`config.mk`:
```
export PLATFORM = ihp-sg13g2
export DESIGN_NAME = button_conditioner
export DESIGN_NICKNAME = d
export VERILOG_FILES = /design/src/rtl/button_conditioner_pkg.sv /design/src/rtl/debounce_channel.sv /design/src/rtl/button_conditioner.sv
export SDC_FILE = /design/constraint.sdc
export NUM_CORES = 1
export LEC_CHECK = 0
export BUFFER_PORTS_ARGS = -buffer_cell sg13g2_buf_2
export CAP_MARGIN = 10
export CORE_ASPECT_RATIO = 1.2
export CORE_MARGIN = 20
export CORE_UTILIZATION = 60
export CTS_CLUSTER_SIZE = 6
export DETAILED_ROUTE_END_ITERATION = 7
export PLACE_DENSITY_LB_ADDON = 0.15
export SLEW_MARGIN = 5
export SYNTH_ARGS = -nofsm -noshare
export SYNTH_HDL_FRONTEND = slang
export SYNTH_SLANG_ARGS = --single-unit
```
`constraint.sdc`:
```
create_clock -name clkIn -period 2.25 [get_ports clkIn]
set_input_delay 0.1125 -clock clkIn [delete_from_list [all_inputs] [get_ports clkIn]]
set_output_delay 0.1125 -clock clkIn [all_outputs]
set_load 0.05 [all_outputs]
```
`src/rtl/button_conditioner_pkg.sv`:
```
// Shared types and constant helpers for the stopwatch button conditioner.
// Optional feature macro: BTN_COND_RELEASE_PULSE_EN (adds release pulses).
package button_conditioner_pkg;

    typedef enum logic [1:0] {
        IDLE         = 2'd0,
        PRESS_WAIT   = 2'd1,
        PRESSED      = 2'd2,
        RELEASE_WAIT = 2'd3
    } btn_state_t;

    // Counter width for a given debounce length; never narrower than one bit.
    function automatic int cnt_width(input int debounce_cycles);
        int w;
        w = $clog2(debounce_cycles);
        return (w < 1) ? 1 : w;
    endfunction

endpackage

```
`src/rtl/debounce_channel.sv`:
```
// One button channel: two-flop synchronizer, debounce FSM and registered pulses.
// BTN_COND_RELEASE_PULSE_EN adds the rel_pulse output and its register.
module debounce_channel
    import button_conditioner_pkg::*;
#(
    parameter int DEBOUNCE_CYCLES = 1_000_000
) (
    input  logic clk,
    input  logic rst_n,
    input  logic btn,
    output logic press,
`ifdef BTN_COND_RELEASE_PULSE_EN
    output logic rel_pulse,
`endif
    output logic level
);

    localparam int CNT_W = cnt_width(DEBOUNCE_CYCLES);
    localparam logic [CNT_W-1:0] CNT_LAST = CNT_W'(DEBOUNCE_CYCLES - 1);
    localparam logic [CNT_W-1:0] CNT_ONE  = CNT_W'(1);

    logic [1:0]       sync_q, sync_d;
    logic             s;
    btn_state_t       state_q, state_d;
    logic [CNT_W-1:0] cnt_q, cnt_d;
    logic             press_q, press_d;
    logic             level_q, level_d;
`ifdef BTN_COND_RELEASE_PULSE_EN
    logic             rel_q, rel_d;
`endif

    assign s = sync_q[1];

    always_comb begin
        sync_d  = {sync_q[0], btn};
        state_d = state_q;
        cnt_d   = cnt_q;
        press_d = 1'b0;
`ifdef BTN_COND_RELEASE_PULSE_EN
        rel_d   = 1'b0;
`endif
        unique case (state_q)
            IDLE: begin
                if (s) begin
                    state_d = PRESS_WAIT;
                    cnt_d   = CNT_ONE;
                end
            end
            PRESS_WAIT: begin
                if (!s) begin
                    state_d = IDLE;
                    cnt_d   = '0;
                end else if (cnt_q == CNT_LAST) begin
                    state_d = PRESSED;
                    cnt_d   = '0;
                    press_d = 1'b1;
                end else begin
                    cnt_d = cnt_q + CNT_ONE;
                end
            end
            PRESSED: begin
                if (!s) begin
                    state_d = RELEASE_WAIT;
                    cnt_d   = CNT_ONE;
                end
            end
            RELEASE_WAIT: begin
                // A bounce back high returns to PRESSED silently: still the same press.
                if (s) begin
                    state_d = PRESSED;
                    cnt_d   = '0;
                end else if (cnt_q == CNT_LAST) begin
                    state_d = IDLE;
                    cnt_d   = '0;
`ifdef BTN_COND_RELEASE_PULSE_EN
                    rel_d   = 1'b1;
`endif
                end else begin
                    cnt_d = cnt_q + CNT_ONE;
                end
            end
            default: begin
                state_d = IDLE;
                cnt_d   = '0;
            end
        endcase
        level_d = (state_d == PRESSED) || (state_d == RELEASE_WAIT);
    end

    always_ff @(posedge clk) begin
        if (!rst_n) begin
            sync_q  <= '0;
            state_q <= IDLE;
            cnt_q   <= '0;
            press_q <= 1'b0;
            level_q <= 1'b0;
`ifdef BTN_COND_RELEASE_PULSE_EN
            rel_q   <= 1'b0;
`endif
        end else begin
            sync_q  <= sync_d;
            state_q <= state_d;
            cnt_q   <= cnt_d;
            press_q <= press_d;
            level_q <= level_d;
`ifdef BTN_COND_RELEASE_PULSE_EN
            rel_q   <= rel_d;
`endif
        end
    end

    assign press = press_q;
    assign level = level_q;
`ifdef BTN_COND_RELEASE_PULSE_EN
    assign rel_pulse = rel_q;
`endif

endmodule

```
`src/rtl/button_conditioner.sv`:
```
// Button conditioner top: N_BTN independent debounce channels, wiring only.
// BTN_COND_RELEASE_PULSE_EN adds the releaseOut port.
module button_conditioner
    import button_conditioner_pkg::*;
#(
    parameter int N_BTN           = 3,
    parameter int DEBOUNCE_CYCLES = 1_000_000
) (
    input  logic             clkIn,
    input  logic             rstIn,
    input  logic [N_BTN-1:0] btnIn,
    output logic [N_BTN-1:0] pressOut,
`ifdef BTN_COND_RELEASE_PULSE_EN
    output logic [N_BTN-1:0] releaseOut,
`endif
    output logic [N_BTN-1:0] levelOut
);

    for (genvar i = 0; i < N_BTN; i++) begin : g_ch
        debounce_channel #(
            .DEBOUNCE_CYCLES(DEBOUNCE_CYCLES)
        ) u_ch (
            .clk       (clkIn),
            .rst_n     (rstIn),
            .btn       (btnIn[i]),
            .press     (pressOut[i]),
`ifdef BTN_COND_RELEASE_PULSE_EN
            .rel_pulse (releaseOut[i]),
`endif
            .level     (levelOut[i])
        );
    end

endmodule

```
## Yosys cells after proc, flatten, opt, wreduce, memory -nomap -nowiden

Index checks and enable logic that the tools add are counted.

| word-level totals | value |
|---|---|
| bits in registers | 78 |
| latch bits | 0 |
| RAM bits | 0 |
| memory bits (read-only) | 0 |
| bits of input ports | 5 |
| output and inout port bits | 6 |
| logic and storage cells | 96 |
| memories | 0 |

| cells by class | value |
|---|---|
| add/subtract/negate cells | 3 |
| multiply operators | 0 |
| div/mod/pow operators | 0 |
| magnitude comparators | 0 |
| equality and inequality tests | 24 |
| shift-type cells | 0 |
| multiplexer cells | 42 |
| bitwise gates (word level) | 0 |
| reduce and logical (&&, ||, !) cells | 12 |

Operator list:

| cell | number |
|---|---|
| $mux 20 | 15 |
| $pmux 20 s4 | 3 |
| $add 20x1->20 const B | 3 |
| $eq 20x20->1 const B | 3 |
| $mux 2 | 18 |
| $eq 2x2->1 const B | 12 |
| $pmux 2 s4 | 3 |
| $reduce_and 3->1 | 3 |
| $eq 2x1->1 const B | 3 |
| $logic_not 2->1 | 3 |
| $ne 2x1->1 const B | 3 |
| $ne 2x2->1 const B | 3 |
| $reduce_and 2->1 | 3 |
| $logic_or 1x1->1 | 3 |
| $mux 1 | 3 |

## Depth between registers and ports, before layout

Gate-level depths: netlist (run 1).

| logic depth | value |
|---|---|
| word-level depth | 6 |
| depth in mapped cells | 9 |
| depth with buffers taken out | 5 |

## Modules after synthesis

From an unflattened synthesis (run 1), not the netlist that was laid out.

| second synthesis, totals | value |
|---|---|
| cells, all modules | 547 |
| area, all modules | 8173.5 um^2 |

Modules (own cells, without submodules):

| module | times used | cells an instance | area each (um^2) | seq. area each (um^2) |
|---|---|---|---|---|
| debounce_channel (g_ch[0].u_ch) | 1 | 193 | 2839.4 | 1224.7 |
| debounce_channel (g_ch[2].u_ch) | 1 | 193 | 2830.3 | 1224.7 |
| debounce_channel (g_ch[1].u_ch) | 1 | 161 | 2503.8 | 1224.7 |

## Worst setup path before layout (run 1)

OpenSTA, ideal clock, no wires.

| path | value |
|---|---|
| path type | register to register |
| start | reg g_ch[2].u_ch.cnt_q[4] |
| end | reg g_ch[2].u_ch.cnt_q[14] |
| setup time | 127 ps |
| data arrival time | 1084 ps |
| data required time | 2123 ps |
| setup slack | 1039 ps |
| cell stages (with the launch flop) | 8 |
| path buffers | 2 |
| period minus slack after synthesis | 1211 ps |
| path through | dfrbpq_1 -> buf_8 -> nand4_1 -> buf_4 -> nor4_2 -> and4_1 -> nand3_1 -> a22oi_1 |

| on the way | value |
|---|---|
| cells in the longest elaborated chain, start to end | 4 |
| elaborated cells between the ends (all ways) | 6 |
| those cells by class | add/sub (1); eq/ne (1); mux (4) |

RTL lines:

| item | line | text |
|---|---|---|
| start: declaration | debounce_channel.sv:25 | `logic [CNT_W-1:0] cnt_q, cnt_d;` |
| start signal: assignment | debounce_channel.sv:103 | `cnt_q <= cnt_d;` |
| $add 20x1->20 or $eq 20x20->1 (tied branches) | n/a |  |
| $mux 20 * | debounce_channel.sv:53, debounce_channel.sv:72 |  |
| $mux 20, on equally long branches | debounce_channel.sv:69, debounce_channel.sv:50 |  |
| $pmux 20 s4 * | debounce_channel.sv:42 | `unique case (state_q)` |

Mark *: on every way between the ends. The rest lies on a longest branch, timed or not.
A chain may end at the register's enable or synchronous reset.

## Worst setup path after layout (run 1)

| path | value |
|---|---|
| start | reg g_ch[2].u_ch.cnt_q[3] |
| end | reg g_ch[2].u_ch.cnt_q[14] |

Same word-level chain as after synthesis.

==> reports/metrics.yaml, run 1 <==
synth_area_leaders: "dfrbpq_1 (45%), nand3_1 (5.1%), nor2_1 (4.4%)"
ys_ff_latch: 75
fill_cells: 641
wire_per_inst_um: 20.40
synthSimpleGateAreaFrac_pct: 31.66
grt_max_degree: 17
violations: "fanout limit"
drc: 0
cts.sink_count: 75
max_freq_mhz: 633.8
route.metal4.wl_um: 687
detailed_place_hpwl_um: 9782
clockRootBuffer: "buf_4"
final_nets: 645
route.metal3.wl_um: 5358
crit_type: "flop to flop"
cts_buffer_depth: 2
hold_viol_final: 0
synth_top_area_share_pct: 44.90
status: "finished, violations left"
setup_viol: 0
worstPathRequired_ns: 2.45
fin_crit_sh_pct: 70.13
avgSynthCellArea_sq_um: 14.85
htree_levels: 4
rsz0062_at_grt: "no"
fin_ws_ns: 0.6722
worstMarginPinSlew_ns: 0.5658
grt_pass1_wl_um: 22460
fin_crit_ns: 1.578
num_antenna_cells: 0
timing.hold.ws_ns: 0.08686
die_area_sq_um: 24620
core.rowCount: 33
clkTransAtPathRegs_ns: 0.03
reg2reg_depth: 6
synth_cells: 551
tns_ns: 0
drive_gt1_share_pct: 5.443
hold_depth: 4
via_count: 4025
drv_slew: 0
max_slew_margin_pct: 77.44
start_util_pct: 61.85
synth_comb_area_leader: "simple AND/OR/NAND/NOR gates"
crit_arrival_ns: 1.78
die_x_um: 146.6
maxCapViolCount: 0
powerDensity_nw_per_um2: 313.0
dieHeight_um: 167.9
routed_wl_um: 13120
port-buffer-count: 10
r2r-end: "g_ch[2].u_ch.cnt_q[14]$_SDFFE_PN0P_"
hold_end: "g_ch[2].u_ch.cnt_q[13]$_SDFFE_PN0P_"
grt_remaining_overflow: 0
yosysWarnings: 1
ir_drop_mv: 8.926
synth_cell_types: 34
drt-vias-per-instance: 6.260
track_usage_pct: 7.688
synthMuxAreaShare_pct: 0.2217
drtPass1Iterations: 4
syn2layout_area_growth_pct: 9.776
skew_ns: 0.005034
yosysTopAreaCell: "dfrbpq_1"
gp_congestion: 0.4863
ant_nets: 0
hp-class: "input port to flop"
r2r-start: "g_ch[2].u_ch.cnt_q[3]$_SDFFE_PN0P_"
p_leak_nw: 305.1
core-area_sq_um: 13230
clk_latency_ns: 0.33
synth_area_sq_um: 8185
cp-start-kind: "flop"
synth_xor_area_share_pct: 1.064
numCtsBuffers: 17
pre_cts_ws_ns: 0.7205
cts_tree: "built"
grt_pass1_vias: 3886
end_kind: "flop"
worst-path-max-fanout: 8
pin_count: 11
ys_seq_area_share_pct: 44.90
antenna_found_initial: 0
taps: 0
drv_fanout: 1
synth-compound-area-share_pct: 12.98
hold_path_startpoint: "rstIn"
regToRegSetupSlack_ns: 0.67
drt_iter0_drc: 287
drt-metal2-wl_um: 7072
[per-layer routing]
| layer | part of all wire (%) | GRT usage, % |
|---|---|---|
| Metal2 | 54 | 20.89 |
| Metal4 | 5.2 | 0.01870 |
| Metal3 | 41 | 11.05 |
| Metal5 | 0 | 0 |
[worst max-delay path by stage]
| stage | cells after the start | slack (ns) | from | end |
|---|---|---|---|---|
| after floorplan | 7 | 1.04 | g_ch[2].u_ch.cnt_q[4]$_SDFFE_PN0P_ | g_ch[2].u_ch.cnt_q[14]$_SDFFE_PN0P_ |
| after global placement | 7 | 0.79 | g_ch[1].u_ch.cnt_q[0]$_SDFFE_PN0P_ | g_ch[1].u_ch.state_q[1]$_SDFF_PN0_ |
| after detailed placement | 6 | 0.72 | g_ch[2].u_ch.cnt_q[3]$_SDFFE_PN0P_ | g_ch[2].u_ch.cnt_q[13]$_SDFFE_PN0P_ |
| after CTS | 6 | 0.69 | g_ch[2].u_ch.cnt_q[3]$_SDFFE_PN0P_ | g_ch[2].u_ch.cnt_q[14]$_SDFFE_PN0P_ |
| after global routing | 5 | 0.51 | g_ch[1].u_ch.cnt_q[6]$_SDFFE_PN0P_ | g_ch[1].u_ch.cnt_q[14]$_SDFFE_PN0P_ |
| final | 6 | 0.67 | g_ch[2].u_ch.cnt_q[3]$_SDFFE_PN0P_ | g_ch[2].u_ch.cnt_q[14]$_SDFFE_PN0P_ |
[registers in the layout (all words and copies together), names as in the netlist]
signal and cells:
g_ch.u_ch.state_q 4, g_ch.u_ch.sync_q 6, g_ch.u_ch.level 2, g_ch.u_ch.press 3, g_ch.u_ch.cnt_q 60
[worst max-delay path: stages (launching register included)]
cell	delay (ns)
dfrbpq_1	0.21
buf_1	0.13
nand4_1	0.27
nor4_2	0.40
and4_1	0.27
nand3_1	0.09
a22oi_1	0.09
[cell type report]
cell class,count,area (sq um),area share [%]
clock buffer,17,391.9,4.362
sequential,75,3674,40.89
tie,75,544.3,6.058
multi-input combinational,387,3759,41.84
inverter,37,201.4,2.242
timing repair buffer,47,386.5,4.301
clock inverter,5,27.22,0.3029
[through the flow]
stage	power (mW)	std cells	instance area (sq um)	util (%)
3_5_place_dp	1.936	618	8517	64.36
3_3_place_gp	1.934	618	8517	64.36
4_1_cts	2.834	643	8985	67.90
6_report	2.812	643	8985	67.90
2_1_floorplan	1.918	625	8722	-
5_1_grt	2.907	643	8985	67.90
[logic make-up (layout without fill, tap and decap cells)]
group / count (synthesis) / count (layout)
other cells: 1 / 75
flops: 75 / 75
simple gates: 271 / 271
xor+xnor: 6 / 6
buf+inv: 88 / 106
compound gates: 109 / 109
mux: 1 / 1
[cells in the mapped netlist (all sizes together)]
cell and count:
or3 1, nor2 52, nor4 21, tiehi 1
nand3b 13, or2 2, o21ai 37, nand2b 7
buf 51, or4 2, and3 8, a21oi 39
nor2b 8, inv 37, mux2 1, xor2 3
a221oi 1, a22oi 26, a21o 6, and2 16
dfrbpq 75, xnor2 3, nand3 46, and4 8
nand2 33, nor3 22, nand4 32
[power by group]
group	total (mW)	switching, mW	internal (mW)
clock	0.888	0.346	0.542
combinational	0.0845	0.0595	0.0249
sequential	1.84	0.0109	1.83
[placed cells by master (no fill, tap or decap)]
master / Yosys / routed
xor2_1: 3 / 3
a22oi_1: 26 / 26
nor4_2: 3 / 3
a21o_1: 6 / 6
nor4_1: 18 / 18
a221oi_1: 1 / 1
buf_4: 10 / 1
or2_1: 2 / 2
xnor2_1: 3 / 3
nor2b_1: 8 / 8
or3_1: 1 / 1
nand2_1: 33 / 33
nand3b_1: 13 / 13
buf_8: 5 / 16
and2_1: 16 / 16
nor2_1: 50 / 50
nor3_2: 2 / 2
nand4_1: 32 / 32
dfrbpq_1: 75 / 75
or4_1: 1 / 1
a21oi_1: 39 / 39
nand2b_1: 7 / 7
buf_2: 10 / 10
mux2_1: 1 / 1
and3_1: 8 / 8
o21ai_1: 37 / 37
dlygate4sd3_1: 0 / 3
and4_1: 8 / 8
nand3_1: 46 / 46
or4_2: 1 / 1
nor2_2: 2 / 2
tiehi: 1 / 75
nor3_1: 20 / 20
buf_1: 26 / 34
inv_1: 37 / 42
[timing repair]
action,CTS,global route
setup buffers,0,0
endpoints found under the hold margin,3,0
resized for setup,0,0
hold buffers,3,0
(Power assumes the default switching activity.)
==> run 2: changes to the inputs <==
CORE_UTILIZATION = 56   (was 60)
clock period = 1.4 ns   (was 2.25 ns; I/O delays follow)
==> run 2 against run 1 <==
  * The flow still finishes with violations (fanout limit)
  * Utilization is 2.1 points lower
  * Clock power is 63% higher
  * Maximum frequency rose by 23%
  * Cell area up 3.4%
==> reports/metrics.yaml, run 2 (same netlist as run 1, synthesis figures left out) <==
max_freq_mhz: 779.4  # +23%
gp_congestion: 0.5020  # +3.2%
reg_top3: "g_ch.u_ch.cnt_q x60, g_ch.u_ch.sync_q x6, g_ch.u_ch.state_q x4"
drt_iter0_drc: 274  # -4.5%
worstPathRequired_ns: 1.61  # -0.84 ns
clockRootBuffer: "buf_4"
cts_buffer_depth: 2  # unchanged
largest_reg_flops: 60  # unchanged
taps: 0  # unchanged
cp_top_family: "simple AND/OR/NAND/NOR gates"
clkTransAtPathRegs_ns: 0.03  # about the same
utilization_pct: 65.78  # -2.1 points
stdcell_count: 677  # +5.3%
crit_slowest_cell: "dfrbpq_1"
worstMarginPinSlew_ns: 0.3290  # -0.2367 ns
largest_register: "g_ch.u_ch.cnt_q"
tns_ns: 0  # unchanged
cts_tree: "built"
fin_ws_ns: 0.1169  # -0.5553 ns
hp-class: "flop to flop"
pre_cts_ws_ns: 0.06492  # -0.6556 ns
drtPass1Iterations: 5  # +1
drv_slew: 0  # unchanged
drt-metal2-wl_um: 7389  # +4.5%
postPlaceCellArea_sq_um: 8702  # +2.2%
route.metal3.wl_um: 5412  # +1.0%
drive_gt1_share_pct: 6.795  # +1.4 points
port-buffer-count: 10  # unchanged
end_kind: "flop"
wire_per_inst_um: 20.02  # -1.9%
dieHeight_um: 172.4  # +2.7%
drt-vias-per-instance: 6.103  # -2.5%
path_buf_inv: 1  # unchanged
track_usage_pct: 7.512  # -0.18 points
cts.sink_count: 75  # unchanged
routed_wl_um: 13550  # +3.3%
place_inst: 643  # +4.0%
pin_count: 11  # unchanged
drc: 0  # unchanged
grt_remaining_overflow: 0  # unchanged
timing.hold.ws_ns: 0.2649  # +0.1781 ns
fin_crit_ns: 1.283  # -0.2947 ns
route.metal4.wl_um: 752  # +9.5%
design_power_total_mw: 4.545  # +62%
clk_latency_ns: 0.33  # about the same
cp-start-kind: "flop"
skew_ns: 0.004417  # -0.0006171 ns
powerDensity_nw_per_um2: 489.0  # +56%
stdcell_area_sq_um: 9293  # +3.4%
syn2layout_area_growth_pct: 13.54
hold_viol_final: 0  # unchanged
worst-path-max-fanout: 6  # -2
start_util_pct: 57.94  # -3.9 points
num_antenna_cells: 0  # unchanged
antenna_found_initial: 0  # unchanged
fin_crit_sh_pct: 91.65  # +22 points
final_cell_mix: "dfrbpq_1 (75), tiehi (75), buf_1 (61)"
grt_pass1_vias: 3915  # +0.75%
die_area_sq_um: 25930  # +5.3%
drv_fanout: 1  # unchanged
grt_pass1_wl_um: 22540  # +0.35%
final_nets: 679  # +5.3%
detailed_place_hpwl_um: 10090  # +3.1%
max_slew_margin_pct: 86.88  # +9.4 points
via_count: 4132  # +2.7%
setup_viol: 0  # unchanged
ir_drop_mv: 8.818  # -1.2%
grt_max_degree: 17  # unchanged
numCtsBuffers: 17  # unchanged
crit_chain: "nand3_1 > nor3_2 > buf_1 > nand4_1 > nand4_1 > nand3_1"
core-area_sq_um: 14130  # +6.8%
ant_nets: 0  # unchanged
core.rowCount: 34  # +3.0%
crit_arrival_ns: 1.49  # -0.29 ns
htree_levels: 4  # unchanged
status: "finished, violations left"
violations: "fanout limit"
die_x_um: 150.4  # +2.6%
maxCapViolCount: 0  # unchanged
crit_type: "flop to flop"
p_leak_nw: 336.6  # +10%
cpPeakStageDelay_ns: 0.24  # -0.16 ns
## run 2: cell types whose count changed in the layout (fill, tap and decap cells not counted), moves of 2 or more
cell,before,now
nor4_2,3,5
nor4_1,18,16
buf_2,10,15
buf_1,34,61
## run 2: worst reg2reg max path, delay by kind of cell, from the launching register on
family / cells / stage delay, ns
buf+inv: 1 / 0.16
flops: 1 / 0.24
simple gates: 5 / 0.76
## run 2: final timing paths
kind	start	end	slack, ns	cells past startpoint
setup / recovery	g_ch[0].u_ch.cnt_q[5]$_SDFFE_PN0P_	g_ch[0].u_ch.cnt_q[19]$_SDFFE_PN0P_	0.12	6
hold reg to reg	g_ch[0].u_ch.sync_q[0]$_SDFF_PN0_	g_ch[0].u_ch.sync_q[1]$_SDFF_PN0_	0.26	1
hold / removal	g_ch[0].u_ch.sync_q[0]$_SDFF_PN0_	g_ch[0].u_ch.sync_q[1]$_SDFF_PN0_	0.26	1
setup reg to reg	g_ch[0].u_ch.cnt_q[5]$_SDFFE_PN0P_	g_ch[0].u_ch.cnt_q[19]$_SDFFE_PN0P_	0.12	6
## run 2: timing repair
action | CTS | global route
gates resized for setup | 0 | 6
hold buffers | 4 | 0
setup endpoints to repair | 0 | 23
endpoints found under the hold margin | 4 | 0
setup buffers | 0 | 8
## run 2: per-layer routing
layer / up-vias / global-route usage (%) / part of all wire, %
Metal5: - / 0 / 0
Metal1: 2180 / - / -
Metal4: 0 / 0.3776 / 5.5
Metal2: 1798 / 20.01 / 55
Metal3: 154 / 10.78 / 40
## run 2: layout make-up
cell class | instances | area, sq um
fillers | 738 | 4834
multi-input cells | 387 | 3796
flip-flops and latches | 75 | 3674
repair buffers | 81 | 658.6
tie cells | 75 | 544.3
clock buffers | 17 | 391.9
inverters | 37 | 201.4
clock inverters | 5 | 27.22
## run 2: power breakdown
group,internal (mW),switching (mW)
sequential,2.94,0.0166
combinational,0.0447,0.0978
clock,0.871,0.576
